$ cat config.mk
export PLATFORM = asap7
export DESIGN_NAME = spike_stream_converter
export DESIGN_NICKNAME = d
export VERILOG_FILES = /design/src/rtl/spike_pkg.sv /design/src/rtl/spike_word_assembler.sv /design/src/rtl/spike_stream_converter.sv
export SDC_FILE = /design/constraint.sdc
export NUM_CORES = 1
export LEC_CHECK = 0
export BUFFER_PORTS_ARGS = -buffer_cell BUFx4_ASAP7_75t_R
export CORE_ASPECT_RATIO = 1.1
export CORE_UTILIZATION = 30
export CORNER = BC
export CTS_BUF_LIST = BUFx16f_ASAP7_75t_R
export DETAILED_ROUTE_END_ITERATION = 7
export MAX_ROUTING_LAYER = M5
export SYNTH_ARGS = -nofsm -noshare
export SYNTH_HDL_FRONTEND = slang
export SYNTH_SLANG_ARGS = --single-unit
$ cat constraint.sdc
# times in ps, capacitances in fF
create_clock -name clk -period 290 [get_ports clk]
set_input_delay 72.5 -clock clk [delete_from_list [all_inputs] [get_ports clk]]
set_output_delay 72.5 -clock clk [all_outputs]
set_load 2 [all_outputs]
$ cat src/rtl/spike_pkg.sv
// Shared constants for the spike stream converter: frame markers, FSM states
// and the timestep status codes driven on ts_switch.
package spike_pkg;

    localparam logic [15:0] SOF_IDX_DEF = 16'hF1FA;
    localparam logic [15:0] SOF_BMP_DEF = 16'hF1FB;
    localparam logic [15:0] EOF_DEF     = 16'hFAF1;

    typedef enum logic [2:0] {
        ST_IDLE,
        ST_RUN_IDX,
        ST_RUN_BMP,
        ST_EXPAND,
        ST_CLOSE
    } state_e;

    localparam logic [1:0] TS_IDLE  = 2'b00;
    localparam logic [1:0] TS_OPEN  = 2'b10;
    localparam logic [1:0] TS_CLOSE = 2'b11;

    function automatic logic [1:0] ts_code(input state_e s);
        case (s)
            ST_RUN_IDX, ST_RUN_BMP, ST_EXPAND: ts_code = TS_OPEN;
            ST_CLOSE:                          ts_code = TS_CLOSE;
            default:                           ts_code = TS_IDLE;
        endcase
    endfunction

endpackage

$ cat src/rtl/spike_word_assembler.sv
// Packs UART bytes little-endian into IDX_W-bit words; a partial word left idle
// for TIMEOUT_CYC cycles is thrown away and reported with a one-cycle pulse.
module spike_word_assembler #(
    parameter int IDX_W       = 16,
    parameter int TIMEOUT_CYC = 1024
) (
    input  logic             clk,
    input  logic             rstn,
    input  logic             rx_valid,
    input  logic [7:0]       rx_data,
    output logic             word_valid,
    output logic [IDX_W-1:0] word_data,
    output logic             timeout
);

    localparam int NB    = IDX_W / 8;
    localparam int CNT_W = $clog2(NB);
    localparam int AGE_W = $clog2(TIMEOUT_CYC + 1);
    localparam logic [CNT_W-1:0] LAST    = CNT_W'(NB - 1);
    localparam logic [AGE_W-1:0] AGE_MAX = AGE_W'(TIMEOUT_CYC - 1);

    logic [CNT_W-1:0] cnt_q, cnt_d;
    logic [IDX_W-1:0] buf_q, buf_d;
    logic [AGE_W-1:0] age_q, age_d;

    always_comb begin
        cnt_d      = cnt_q;
        buf_d      = buf_q;
        age_d      = age_q;
        word_valid = 1'b0;
        timeout    = 1'b0;
        // The final byte goes straight to the output so the word is ready on its arrival cycle.
        word_data                  = buf_q;
        word_data[IDX_W-1 -: 8]    = rx_data;
        if (rx_valid) begin
            age_d = '0;
            if (cnt_q == LAST) begin
                word_valid = 1'b1;
                cnt_d      = '0;
                buf_d      = '0;
            end else begin
                buf_d[cnt_q*8 +: 8] = rx_data;
                cnt_d               = cnt_q + CNT_W'(1);
            end
        end else if (cnt_q != '0) begin
            if (age_q == AGE_MAX) begin
                timeout = 1'b1;
                cnt_d   = '0;
                buf_d   = '0;
                age_d   = '0;
            end else begin
                age_d = age_q + AGE_W'(1);
            end
        end
    end

    always_ff @(posedge clk or negedge rstn) begin
        if (!rstn) begin
            cnt_q <= '0;
            buf_q <= '0;
            age_q <= '0;
        end else begin
            cnt_q <= cnt_d;
            buf_q <= buf_d;
            age_q <= age_d;
        end
    end

endmodule

$ cat src/rtl/spike_stream_converter.sv
// Turns a UART byte stream of framed spike indices or spike bitmaps into
// per-channel FIFO writes, with frame markers broadcast to every channel.
module spike_stream_converter
    import spike_pkg::*;
#(
    parameter int               IDX_W       = 16,
    parameter int               N_CH        = 2,
    parameter logic [IDX_W-1:0] SOF_IDX     = IDX_W'(SOF_IDX_DEF),
    parameter logic [IDX_W-1:0] SOF_BMP     = IDX_W'(SOF_BMP_DEF),
    parameter logic [IDX_W-1:0] EOF         = IDX_W'(EOF_DEF),
    parameter int               TIMEOUT_CYC = 1024
) (
    input  logic                  clk,
    input  logic                  rstn,
    input  logic                  rx_valid,
    input  logic [7:0]            rx_data,
    output logic [N_CH*IDX_W-1:0] out_data,
    output logic [N_CH-1:0]       out_wr,
    input  logic [N_CH-1:0]       out_afull,
    output logic [1:0]            ts_switch,
    output logic [15:0]           frame_cnt,
    input  logic                  err_clr,
    output logic                  err_overrun,
    output logic                  err_frame,
    output logic                  err_timeout
);

    localparam int CH_W = (N_CH > 1) ? $clog2(N_CH) : 1;
    localparam logic [CH_W-1:0]  CH_MASK = CH_W'(N_CH - 1);
    localparam logic [IDX_W-1:0] IDX_W_L = IDX_W'(IDX_W);

    logic             aw_vld, aw_tmo;
    logic [IDX_W-1:0] aw_data;

    spike_word_assembler #(
        .IDX_W       (IDX_W),
        .TIMEOUT_CYC (TIMEOUT_CYC)
    ) u_asm (
        .clk        (clk),
        .rstn       (rstn),
        .rx_valid   (rx_valid),
        .rx_data    (rx_data),
        .word_valid (aw_vld),
        .word_data  (aw_data),
        .timeout    (aw_tmo)
    );

    state_e                      state_q, state_d;
    logic [IDX_W-1:0]            hold_q, hold_d;
    logic                        hold_vld_q, hold_vld_d;
    logic [IDX_W-1:0]            exp_q, exp_d;
    logic [IDX_W-1:0]            k_q, k_d;
    logic [15:0]                 frame_cnt_q, frame_cnt_d;
    logic [N_CH-1:0]             wr_q, wr_d;
    logic [N_CH-1:0][IDX_W-1:0]  odata_q, odata_d;
    logic                        ovr_q, ovr_d, ferr_q, ferr_d, tmo_q, tmo_d;

    logic                        consume, ovr_evt, ferr_evt, all_clear;
    logic [CH_W-1:0]             word_ch, exp_ch;
    logic [IDX_W-1:0]            bit_idx, exp_idx;

    assign all_clear = (out_afull == '0);
    assign word_ch   = hold_q[CH_W-1:0] & CH_MASK;

    // Lowest set bit of the bitmap still being expanded, and the index it maps to.
    always_comb begin
        bit_idx = '0;
        for (int i = IDX_W - 1; i >= 0; i--) begin
            if (exp_q[i]) bit_idx = IDX_W'(i);
        end
        exp_idx = k_q * IDX_W_L + bit_idx;
        exp_ch  = exp_idx[CH_W-1:0] & CH_MASK;
    end

    always_comb begin
        state_d     = state_q;
        hold_d      = hold_q;
        hold_vld_d  = hold_vld_q;
        exp_d       = exp_q;
        k_d         = k_q;
        frame_cnt_d = frame_cnt_q;
        wr_d        = '0;
        odata_d     = '0;
        consume     = 1'b0;
        ovr_evt     = 1'b0;
        ferr_evt    = 1'b0;

        case (state_q)
            ST_IDLE: begin
                if (hold_vld_q) begin
                    if (hold_q == SOF_IDX || hold_q == SOF_BMP) begin
                        if (all_clear) begin
                            wr_d    = '1;
                            for (int c = 0; c < N_CH; c++) odata_d[c] = hold_q;
                            consume = 1'b1;
                            k_d     = '0;
                            state_d = (hold_q == SOF_IDX) ? ST_RUN_IDX : ST_RUN_BMP;
                        end
                    end else begin
                        consume  = 1'b1;
                        ferr_evt = 1'b1;
                    end
                end
            end
            ST_RUN_IDX, ST_RUN_BMP: begin
                if (hold_vld_q) begin
                    if (hold_q == EOF) begin
                        consume = 1'b1;
                        state_d = ST_CLOSE;
                    end else if (hold_q == SOF_IDX || hold_q == SOF_BMP) begin
                        consume  = 1'b1;
                        ferr_evt = 1'b1;
                    end else if (state_q == ST_RUN_IDX) begin
                        if (!out_afull[word_ch]) begin
                            wr_d[word_ch]    = 1'b1;
                            odata_d[word_ch] = hold_q;
                            consume          = 1'b1;
                        end
                    end else if (hold_q == '0) begin
                        consume = 1'b1;
                        k_d     = k_q + IDX_W'(1);
                    end else begin
                        exp_d   = hold_q;
                        state_d = ST_EXPAND;
                    end
                end
            end
            ST_EXPAND: begin
                if (!out_afull[exp_ch]) begin
                    wr_d[exp_ch]    = 1'b1;
                    odata_d[exp_ch] = exp_idx;
                    exp_d           = exp_q & (exp_q - IDX_W'(1));
                    if (exp_d == '0) begin
                        consume = 1'b1;
                        k_d     = k_q + IDX_W'(1);
                        state_d = ST_RUN_BMP;
                    end
                end
            end
            ST_CLOSE: begin
                if (all_clear) begin
                    wr_d        = '1;
                    for (int c = 0; c < N_CH; c++) odata_d[c] = EOF;
                    frame_cnt_d = frame_cnt_q + 16'd1;
                    state_d     = ST_IDLE;
                end
            end
            default: state_d = ST_IDLE;
        endcase

        // A word arriving on the cycle the held word leaves still finds room.
        if (consume) hold_vld_d = 1'b0;
        if (aw_vld) begin
            if (hold_vld_d) begin
                ovr_evt = 1'b1;
            end else begin
                hold_d     = aw_data;
                hold_vld_d = 1'b1;
            end
        end

        ovr_d  = (ovr_q  & ~err_clr) | ovr_evt;
        ferr_d = (ferr_q & ~err_clr) | ferr_evt;
        tmo_d  = (tmo_q  & ~err_clr) | aw_tmo;
    end

    always_ff @(posedge clk or negedge rstn) begin
        if (!rstn) begin
            state_q     <= ST_IDLE;
            hold_q      <= '0;
            hold_vld_q  <= 1'b0;
            exp_q       <= '0;
            k_q         <= '0;
            frame_cnt_q <= '0;
            wr_q        <= '0;
            odata_q     <= '0;
            ovr_q       <= 1'b0;
            ferr_q      <= 1'b0;
            tmo_q       <= 1'b0;
        end else begin
            state_q     <= state_d;
            hold_q      <= hold_d;
            hold_vld_q  <= hold_vld_d;
            exp_q       <= exp_d;
            k_q         <= k_d;
            frame_cnt_q <= frame_cnt_d;
            wr_q        <= wr_d;
            odata_q     <= odata_d;
            ovr_q       <= ovr_d;
            ferr_q      <= ferr_d;
            tmo_q       <= tmo_d;
        end
    end

    assign out_data    = odata_q;
    assign out_wr      = wr_q;
    assign ts_switch   = ts_code(state_q);
    assign frame_cnt   = frame_cnt_q;
    assign err_overrun = ovr_q;
    assign err_frame   = ferr_q;
    assign err_timeout = tmo_q;

endmodule
; Word-level counts from Yosys, hierarchy flattened
; Index checks and enable logic that the tools add are counted.
[word_totals]
n_memories = 0
output_inout_bits = 55
latchBits = 0
romBits = 0
ram_bits = 0
regBits = 133
[classes]
magnitude_cmp = 4
n_eq_ne = 23
bitwise = 11
n_mux = 120
div_mod_pow = 0
n_shift = 2
multipliers = 0
addsub = 7
n_reduce_logical = 19
[ops]
columns = operator, n
row1 = 16-bit two-way mux, 35
row2 = 32-bit two-way mux, 10
row3 = 32-bit case mux with 4 select lines, 1
row4 = 32-bit AND, 2
row5 = 16-bit equality test (second input constant), 3
row6 = 16-bit case mux with 3 select lines, 1
row7 = 1-bit two-way mux, 35
row8 = 4-bit negation with 34-bit output, 1
row9 = 8-bit by 34-bit variable shift with 16-bit output (first input constant), 1
row10 = 8-bit by 34-bit variable part select with 16-bit output, 1
row11 = 11-bit two-way mux, 3
row12 = 3-bit two-way mux, 11
row13 = 16-bit by 1-bit adder with 16-bit output (second input constant), 2
row14 = 16-bit demux with 1-bit select, 2
row15 = 16-bit logical NOT, 2
row16 = 16-bit case mux with 2 select lines, 1
row17 = 2-bit != test (second input constant), 12
row18 = 2-bit two-way mux, 10
row19 = 16-bit adder, 1
row20 = 16-bit AND, 1
row21 = 16-bit bitwise mux, 1
row22 = 16-bit by 1-bit subtractor with 16-bit output (second input constant), 1
row23 = 4-bit two-way mux, 3
row24 = 3-bit case mux with 4 select lines, 1
row25 = other kinds (29), 45

; Logic depth before layout (Yosys ltp)
; Gate-level depths: netlist of the first run.
[depth]
ltp_word = 25
mapped_depth = 11
mapped_depth_nobuf = 8

; Hierarchy
; Synthesis of the first run repeated with hierarchy kept, for this count alone.
[hier_totals]
cells_unflattened = 679
hier_area_um2 = 96.884
[modules_own_cells]
columns = mod, area_each_um2, cells_per_inst, instances, seq_area_each_um2
row1 = spike_stream_converter, 82.742, 586, 1, 38.287
row2 = spike_word_assembler, 14.143, 93, 1, 7.582

; Worst setup path before layout of the first run
; Ideal clock, no wire load.
[synth_timing]
kind = input port to flip-flop
from = input port out_afull[1]
to = register frame_cnt_q[13] (netlist: frame_cnt[13])
required_ps = 275.3
setup_slack_ps = -9.7
stages = 8
n_path_buf = 1
t_arrival_ps = 285.0
setup_ps = 14.7
path_cell_list = OR4x1 > BUFx3 > OR5x1 > OR4x1 > OR3x2 > OR4x1 > NOR2x1 > OA21x2
[synth_between]
elab_chain_cells = 2
[synth_lines]
columns = element, line_no
row1 = from (decl), spike_stream_converter.sv:19  ; input logic [N_CH-1:0] out_afull,
row2 = 2-bit logical NOT, spike_stream_converter.sv:62  ; assign all_clear = (out_afull == '0);
row3 = 2-bit AND reduction (no source line), n/a
row4 = to (signal assigned), spike_stream_converter.sv:186  ; frame_cnt_q <= frame_cnt_d;
row5 = to (decl), spike_stream_converter.sv:53  ; logic [15:0] frame_cnt_q, frame_cnt_d;
; No other way between the ends.
; A chain may end at the register's enable or synchronous reset.

; Worst setup path in the final report of the first run
[layout_timing]
from = register exp_q[3]
to = register hold_q[14]
[layout_between]
elab_chain_cells = 12
elab_cells_between_ends = 16
[layout_lines]
columns = element, line_no
row1 = from (decl), spike_stream_converter.sv:51  ; logic [IDX_W-1:0] exp_q, exp_d;
row2 = from (signal assigned), spike_stream_converter.sv:184  ; exp_q <= exp_d;
row3 = 16-bit two-way mux (4 in series), spike_stream_converter.sv:69  ; if (exp_q[i]) bit_idx = IDX_W'(i);
row4 = 16-bit adder, spike_stream_converter.sv:71  ; exp_idx = k_q * IDX_W_L + bit_idx;
row5 = 1-bit two-way mux (not written as such) (2 in series), spike_stream_converter.sv:129  ; if (!out_afull[exp_ch]) begin
row6 = 1-bit two-way mux (*), spike_stream_converter.sv:129
row7 = 1-bit case mux with 3 select lines (*), spike_stream_converter.sv:88  ; case (state_q)
row8 = 1-bit two-way mux (*), spike_stream_converter.sv:152  ; if (consume) hold_vld_d = 1'b0;
row9 = 1-bit inverter (no source line) (*), n/a
row10 = 2-bit AND reduction (no source line) (*), n/a
row11 = to (signal assigned), spike_stream_converter.sv:182  ; hold_q <= hold_d;
row12 = to (decl), spike_stream_converter.sv:49  ; logic [IDX_W-1:0] hold_q, hold_d;
; Every way passes the cells marked *; elsewhere a longest branch is shown, timed or not. The select of a mux whose other input is x is not followed.

==> results.txt, run 1 <==
CP bufs+invs: 1
H-Tree Depth: 4
Setup Skew: 8.01 ps
Static Leak: 62.2 nW
Synth Flop Type: DFFASRHQNx1
Number of port buffers: 68
Post-DRT Antenna Nets: 0
Root buffer selected by CTS: BUFx16f
Largest net degree at the start of global routing: 58
CTS tree: done
Post-route insts no fill: 1,038
Worst slew margin: 70.6%
Share of cells above drive strength 1: 31.6%
Post_cts resized: 0
DR WL M4: 142 um
Synth Register Bits: 121
Via-per-instance ratio: 6.58
Clk sinks: 121
Worst setup SP type: flop
Via count: 6,827
Worst Setup End Kind: flop
# setup viols final: 0
Design Power: 3.57 mW
Worst-skew pair later-pin latency: 51 ps
CTS buffer count: 17
Dpl cells: 1,005
# rows: 68
Ys Warns: 1
Crit path max-delay family: simple AND/OR/NAND/NOR gates
Worst IR drop on VDD: 9.21 mV
Worst EP required: 321 ps
Post-layout instance area: 121 sq um
Core area: 311 sq um
M3 WL: 1050 um
Ant. Diodes: 0
WL final: 2050 um
Max Transition Viols Final: 0
Die footprint: 393 sq um
Final period util: 98.4%
Area grow syn2layout: 26.8%
WHS: 19.3 ps
Hold Vio Cnt, Final: 0
Critical path fanouts, max: 10
GRT Util Overall: 8.35%
First DRT Iteration DRCs: 183
Tightest Pin Transition: 94.2 ps
Sequential-to-total area share from yosys stat: 48.1%
Cell variety after synth: 35
Post-Place Cell Area: 113 sq um
Syn Area/Cell: 0.143 sq um
Crit path cell chain: AND4x1 > AND3x1 > AO21x1 > OA21x2 > AND4x1 > AO31x2 > BUFx3 > AND3x1 > AO21x1
Max Fclk: 3.51 GHz
Status: finished, final reports clean
Hpwl dp: 1560 um
Async SR Flop Fraction: 100%
Num ports: 69
Total congestion overflow: 0
Top Metal Used: M5
Drt pass-1 iters: 4
Fillers: 1,513
Mapped cell area: 95.4 sq um
Max-Cap Viols: 0
Post-CTS Setup Bufs: 0
Die height: 20.7 um
First-pass GRT wire length: 3190 um
Min-Delay Path Class: primary input to asynchronous set/reset pin
Critical path class: flop to flop
Fin nets: 903
GPL Wtd Cong: 0.642
Commonest non-fill, non-tap cells in the layout: DFFASRHQNx1, TIEHIx1, INVx1
CP max stage cell: AND4x1
Vias in the first global route: 6,092
Post-Syn Instances: 666
Clk slew on worst S/H paths: 11 ps
Power per cell area: 29,500 nW/um^2
Initial Utilization: 30.6%
Crit path largest cell delay: 44 ps
Critical path arrival: 317 ps
WL M2: 811 um
Clock buffer depth: 2
WL/cell: 1.98 um
DRC viols: 0
RSZ-0062 raised after global routing: false
# hold bufs at CTS: 0
DIE WIDTH: 19.0 um
Min cycle time layout: 285 ps
==> per-stage QoR <==
step                TNS, ps  util [%]  worst slack (ps)
detailed placement        0      36.4              2.38
finish                    0      38.9              4.73
CTS                       0      38.8              6.20
global route              0      38.9              1.82
global placement          0      36.4              2.69
floorplan             -1.62         -            -0.857
==> worst register-to-register path, stage by stage, from the launching register on <==
cell         delay, ps
DFFASRHQNx1         42
AND4x1              45
AND3x1              36
AO21x1              20
OA21x2              17
AND4x1              28
AO31x2              26
BUFx3               23
AND3x1              21
AO21x1              12
==> cell usage after synthesis (all sizes together), types with 10 or more instances <==
cell,count,area share (%)
AND2,26,2.4
AND3,43,3.9
AND4,10,1.1
AO21,30,2.8
AOI21,25,3.1
BUF,44,3.6
DFFASRHQN,121,48
INV,113,5.2
NAND2,22,2.1
OA21,42,4.5
OA211,24,2.9
OAI21,34,4.2
OAI22,20,3.1
OR2,10,0.92
OR3,35,3.2
OR4,12,1.3
XNOR2,12,2.0
==> state kept, by name, indices dropped and copies added, names as in the netlist <==
name / flops
frame_cnt: 16
out_wr: 2
err_timeout: 1
hold_vld_q: 1
u_asm.age_q: 11
u_asm.cnt_q: 1
hold_q: 16
k_q: 12
err_frame: 1
out_data: 32
state_q: 3
exp_q: 16
u_asm.buf_q: 8
err_overrun: 1
==> layout make-up <==
type	count	area (sq um)	share of cell area, %
clock buffers	17	5.45	4.51
clock inverters	15	2.06	1.70
inverters	113	4.94	4.09
multi-input cells	387	41.1	34.0
flip-flops and latches	121	45.9	37.9
well taps	136	3.97	3.28
tie cells	121	5.29	4.38
repair buffers	128	12.2	10.1
==> layer usage <==
layer	vias to the layer above	GRT usage, %
M1	2587	-
M3	337	13.0
M2	3858	14.7
M7	-	-
M6	0	-
M5	0	1.74
M4	45	1.73
==> report_power, final <==
| group | switching, mW | internal (mW) | leakage, nW | total [mW] |
|---|---|---|---|---|
| Sequential | 0.168 | 0.824 | 13.5 | 0.993 |
| Combinational | 0.880 | 0.769 | 42.1 | 1.65 |
| Clock | 0.358 | 0.572 | 6.64 | 0.930 |
==> cells by family (layout without fill, tap and decap cells) <==
family / Yosys count / in the layout / synth area share [%]
compound gates: 191 / 191 / 22.9
fa+ha+maj: 2 / 2 / 0.275
simple gates: 178 / 178 / 17.3
buf+inv: 157 / 273 / 8.74
other cells: 1 / 121 / 0.0459
xor+xnor: 16 / 16 / 2.71
flops: 121 / 121 / 48.1
==> final timing paths <==
kind	startpoint	to	slack, ps	cells past startpoint
min	rstn	frame_cnt[8]	19	1
max reg2reg	exp_q[3]	hold_q[14]	5	9
min in group clk	err_clr	err_timeout	37	2
max	exp_q[3]	hold_q[14]	5	9
max in group asynchronous	rstn	hold_q[7]	202	2
min reg2reg	err_overrun	err_overrun	40	1
No activity file was read; power rests on OpenSTA's default activity.
==> run 2, diff against run 1 <==
CORE_ASPECT_RATIO = 0.5   (was 1.1)
SLEW_MARGIN = 20   (was unset)
==> run 2 against run 1 <==
Compared with the run above: final cell count fell by 1.8%; setup slack gained 2.7 ps; wire length grew 1.5%; register-to-register slack improved by 3 ps; sequential cell count unchanged; clock skew shrank 0.99 ps; critical path depth did not move; clock-buffer cell count unchanged; power shrank 1.5%; non-clock buffer count is 2 higher; global-route usage increased by 0.25 points; critical path type unchanged; critical endpoint is now hold_q[3]; largest cell class unchanged.
==> results.txt, run 2 (same netlist as run 1, synthesis figures left out) <==
Drt pass-1 iters: 3
Reg2reg end: hold_q[3]
Fin nets: 905
H-Tree Depth: 4
WL/cell: 2.04 um
Setup Skew: 7.02 ps
Max reg flops: 32
Max-Cap Viols: 0
Min-Delay Path Class: primary input to asynchronous set/reset pin
Fillers: 1,455
Worst EP required: 320 ps
Max Fclk: 3.54 GHz
WL final: 2080 um
Worst setup SP type: flop
Final period util: 97.4%
Commonest non-fill, non-tap cells in the layout: DFFASRHQNx1, TIEHIx1, INVx1
Worst-skew pair later-pin latency: 49 ps
Register-to-Register Path Depth: 9
Post-Place Cell Area: 113 sq um
Static Leak: 62.2 nW
Core area: 313 sq um
Ant. Diodes: 0
Hold Vio Cnt, Final: 0
Reg2Reg Setup Slack: 7 ps
Crit path largest cell delay: 48 ps
CTS tree: done
Via count: 6,958
Worst Setup End Kind: flop
Largest net degree at the start of global routing: 79
Crit path cell chain: BUFx3 > XOR2x2 > NAND2x1 > AO21x1 > OR4x1 > AO21x1 > AO31x2 > NAND2x2 > OA21x2
Num ports: 69
DRC viols: 0
Max Transition Viols Final: 0
Core Util, Final: 38.2%
CP bufs+invs: 1
CP max stage cell: DFFASRHQNx1
Worst slew margin: 24.6%
Critical path arrival: 312 ps
Tightest Pin Transition: 241 ps
Via-per-instance ratio: 6.83
First DRT Iteration DRCs: 215
Post-DRT Antenna Nets: 0
Worst IR drop on VDD: 9.38 mV
Status: finished, final reports clean
Die height: 14.6 um
DIE WIDTH: 27.2 um
Crit-path most repeated cell: AO21x1
Clk sinks: 121
GRT Util Overall: 8.59%
Total congestion overflow: 0
Power per cell area: 29,400 nW/um^2
Area grow syn2layout: 25.3%
Share of cells above drive strength 1: 31.7%
Post-layout instance area: 119 sq um
Initial Utilization: 30.5%
# setup viols final: 0
Min cycle time layout: 283 ps
Vias in the first global route: 6,421
Clock buffer depth: 2
CTS buffer count: 17
Worst reg2reg path startpoint: state_q[0]
RSZ-0062 raised after global routing: true
Critical path class: flop to flop
Design Power: 3.52 mW
Root buffer selected by CTS: BUFx16f
Hpwl dp: 1570 um
First-pass GRT wire length: 3330 um
Critical path fanouts, max: 15
Die footprint: 398 sq um
Register area: 45.9 sq um
Setup TNS: 0 ps
Multi-input gate area: 41.2 sq um
# rows: 46
Clk slew on worst S/H paths: 9 ps
Number of port buffers: 68
GPL Wtd Cong: 0.611
Crit path max-delay family: compound AO/OA/AOI/OAI gates
[run 2: cell count changes in the layout (fill, tap and decap cells not counted), sizes merged]
cell and change:
CKINVDC -3, BUF +2, INV +2
[run 2: worst register-to-register path, stage delays in order, from the launching register on]
cell and delay [ps]:
DFFASRHQNx1 48, BUFx3 24, XOR2x2 28, NAND2x1 8, AO21x1 24, OR4x1 28, AO21x1 17, AO31x2 27
NAND2x2 36, OA21x2 25
[run 2: how the worst max path moves through the flow]
stage,to,depth (start not counted),startpoint,slack (ps)
floorplan,frame_cnt[15],8,out_afull[1],-0.9
global placement,frame_cnt[15],8,out_afull[1],3
detailed placement,frame_cnt[15],8,out_afull[1],2
CTS,exp_q[13],8,hold_q[7],3
global route,out_data[11],8,hold_q[7],-0.07
finish,hold_q[3],9,state_q[0],7
[run 2: through the flow]
stage | std cells | hold slack, ps | setup slack (ps)
after floorplan | 786 | 36.0 | -0.857
after global placement | 981 | 37.3 | 2.73
after detailed placement | 981 | 37.6 | 2.21
after CTS | 1012 | 24.8 | 2.76
after global routing | 1019 | 29.6 | -0.0708
final | 1019 | 30.0 | 7.47
[run 2: per-layer routing]
layer	global-route usage, %	routed length, um
M7	-	0
M6	-	0
M5	2.23	71
M4	1.70	140
M3	13.1	1020
M2	15.3	847
[run 2: cell type report]
type	count	share of cell area, %
sequential	121	38.4
multi-input combinational	387	34.4
timing repair buffer	130	10.5
clock buffer	17	4.56
tie	121	4.43
inverter	113	4.14
tap	116	2.83
clock inverter	14	0.720
[run 2: what timing repair did]
action	in CTS	in global routing
hold buffers	0	0
setup buffers	0	7
endpoints found under the hold margin	0	0
resized for setup	0	2
endpoints found under the setup margin	0	11
[run 2: power by group]
part | internal (mW) | switching (mW)
logic | 0.784 | 0.876
registers | 0.827 | 0.177
clock network | 0.550 | 0.306
==> run 3, diff against run 2 <==
CAP_MARGIN = 25   (was unset)
SYNTH_HIERARCHICAL = 1   (was unset)
SYNTH_MINIMUM_KEEP_SIZE = 0   (was unset)
clock period = 225 ps   (was 290 ps; I/O delays follow)
==> run 3 against run 2 <==
Compared with the run above: the flow now finishes with violations (negative setup slack); synthesized cell count increased by 2.0%; hold slack got worse by 18 ps; critical path depth increased by 1; largest power group unchanged.
==> results.txt, run 3 <==
Status: finished, violations left
Failing checks: negative setup slack
Area grow syn2layout: 38.9%
Largest net degree at the start of global routing: 47
Worst reg2reg path startpoint: exp_q[4]
Static Leak: 84.7 nW
Max Fclk: 3.78 GHz
Clock buffer depth: 2
Number of port buffers: 68
Synth top area cells: DFFASRHQNx1, OAI21x1, INVx1, AO21x1, BUFx2
DRC viols: 0
Reg2Reg Setup Slack: -39 ps
Vias in the first global route: 6,943
Tightest Pin Transition: 135 ps
Design Power: 4.26 mW
Share of cells above drive strength 1: 39.6%
Clk slew on worst S/H paths: 10 ps
Hpwl dp: 1730 um
Critical path arrival: 294 ps
Largest area contributor in the netlist: DFFASRHQNx1
First-pass GRT wire length: 3660 um
Worst IR drop on VDD: 10.4 mV
# hold bufs at CTS: 0
Critical path fanouts, max: 9
Mapped cell area: 96.9 sq um
Crit path cell chain: BUFx3 > MAJx2 > AND3x1 > OA22x2 > OA211x2 > AO21x1 > OA211x2 > BUFx6f > AO21x1 > OAI21x1
Synth Flop Type: DFFASRHQNx1
CP max stage cell: DFFASRHQNx1
GPL Wtd Cong: 0.670
Die footprint: 403 sq um
Most numerous cell in the Yosys netlist: DFFASRHQNx1
Crit path max-delay family: compound AO/OA/AOI/OAI gates
Critical path class: flop to flop
Post-Syn Instances: 679
Min cycle time layout: 264 ps
Max reg flops: 32
CTS buffer count: 17
Drt pass-1 iters: 3
WL/cell: 2.05 um
Total congestion overflow: 0
CTS tree: done
M3 WL: 1160 um
Worst setup SP type: flop
Worst EP required: 255 ps
Clk sinks: 121
Crit path largest cell delay: 49 ps
Initial Utilization: 30.7%
Commonest cells in the netlist: DFFASRHQNx1, INVx1, OAI21x1
WL M2: 890 um
Sequential-to-total area share from yosys stat: 47.3%
Commonest non-fill, non-tap cells in the layout: BUFx3, DFFASRHQNx1, TIEHIx1
Max Transition Viols Final: 0
Setup TNS: -2439 ps
Ys Warns: 33
Syn Area/Cell: 0.143 sq um
Worst-skew pair later-pin latency: 49 ps
Root buffer selected by CTS: BUFx16f
WL final: 2330 um
Async SR Flop Fraction: 100%
Dpl cells: 1,073
Via count: 7,623
Most common cell after layout, fill and taps aside: BUFx3
Reg2reg end: k_q[7]
CP bufs+invs: 2
Worst Setup End Kind: flop
RSZ-0062 raised after global routing: true
Fin nets: 1,017
Worst slew margin: 57.9%
# setup viols final: 90
Hold Vio Cnt, Final: 0
Final period util: 118%
Num ports: 69
DIE WIDTH: 27.4 um
Max-Cap Viols: 0
Setup Skew: 7.06 ps
Ant. Diodes: 0
H-Tree Depth: 4
Setup ws final: -39.4 ps
Post-DRT Antenna Nets: 0
Core area: 315 sq um
Cell variety after synth: 39
Post-route insts no fill: 1,132
Min-Delay Path Class: primary input to asynchronous set/reset pin
Synth Register Bits: 121
DP Worst Slack: -51.4 ps
Register-to-Register Path Depth: 10
Die height: 14.7 um
# rows: 46
Synth top area share: 47.3%
Power per cell area: 31,700 nW/um^2
WHS: 11.8 ps
GRT Util Overall: 9.46%
DR WL M4: 201 um
First DRT Iteration DRCs: 163
Via-per-instance ratio: 6.73
==> run 3: changes by cell type in the layout (fill, tap and decap cells not counted), moves of 12 or more <==
cell     previous run  this run
BUFx3              59       138
AO21x1             30        45
AOI21x1            25         7
NAND2x2             2        21
OAI21x1            34        72
BUFx6f              3        28
OA21x2             42        30
OR3x1              34        21
OA211x2            24        12
AND3x1             43        22
==> run 3: kinds of logic (layout without fill, tap and decap cells) <==
logic type | count (synthesis) | count (layout) | synth area share (%)
AO/OA/AOI/OAI | 205 | 206 | 24.0
AND/OR/NAND/NOR | 169 | 172 | 16.3
buffers and inverters | 163 | 377 | 9.18
flip-flops | 121 | 121 | 47.3
XOR/XNOR | 18 | 18 | 3.01
other | 2 | 121 | 0.0903
adder cells (fa/ha/maj) | 1 | 1 | 0.135
==> run 3: layout make-up <==
class / count / area, sq um
Timing Repair Buffer: 236 / 23.6
Multi-Input combinational cell: 397 / 44.5
Sequential cell: 121 / 45.9
Tie cell: 121 / 5.29
Clock inverter: 15 / 1.63
Fill cell: 1529 / 181
Clock buffer: 17 / 5.45
Inverter: 109 / 4.78
Tap cell: 116 / 3.38
==> run 3: worst max-delay path by stage <==
stage / from / end / slack, ps / cells after the start
2_1_floorplan: state_q[1] / frame_cnt[15] / -74 / 10
3_3_place_gp: out_afull[0] / frame_cnt[15] / -51 / 8
3_5_place_dp: out_afull[0] / frame_cnt[15] / -51 / 8
4_1_cts: exp_q[4] / k_q[3] / -37 / 10
5_1_grt: exp_q[4] / k_q[4] / -45 / 10
6_report: exp_q[4] / k_q[7] / -39 / 10
==> run 3: repair_timing <==
action / in CTS / in global routing
setup buffers: 21 / 4
gates cloned: 5 / 0
pin swaps: 46 / 23
setup endpoints to repair: 86 / 90
resized for setup: 37 / 5
==> run 3: metal layers <==
| layer | track usage [%] | share of wire, % | up-vias |
|---|---|---|---|
| M1 | - | - | 2810 |
| M2 | 16.4 | 38 | 4316 |
| M3 | 14.5 | 50 | 409 |
| M4 | 2.53 | 8.6 | 88 |
| M5 | 2.06 | 3.3 | 0 |
| M6 | - | 0 | 0 |
| M7 | - | 0 | - |
==> run 3: per-stage QoR <==
step	area, sq um	utilization [%]
6_report	135	42.7
5_1_grt	135	42.7
3_3_place_gp	123	39.1
4_1_cts	134	42.6
3_5_place_dp	123	39.1
2_1_floorplan	105	-
==> run 3: where the power goes <==
group,switching [mW],internal (mW),leakage (nW)
combinational,1.04,1.04,64.9
sequential,0.136,0.882,13.4
clock,0.440,0.725,6.42
total,1.61,2.65,84.7
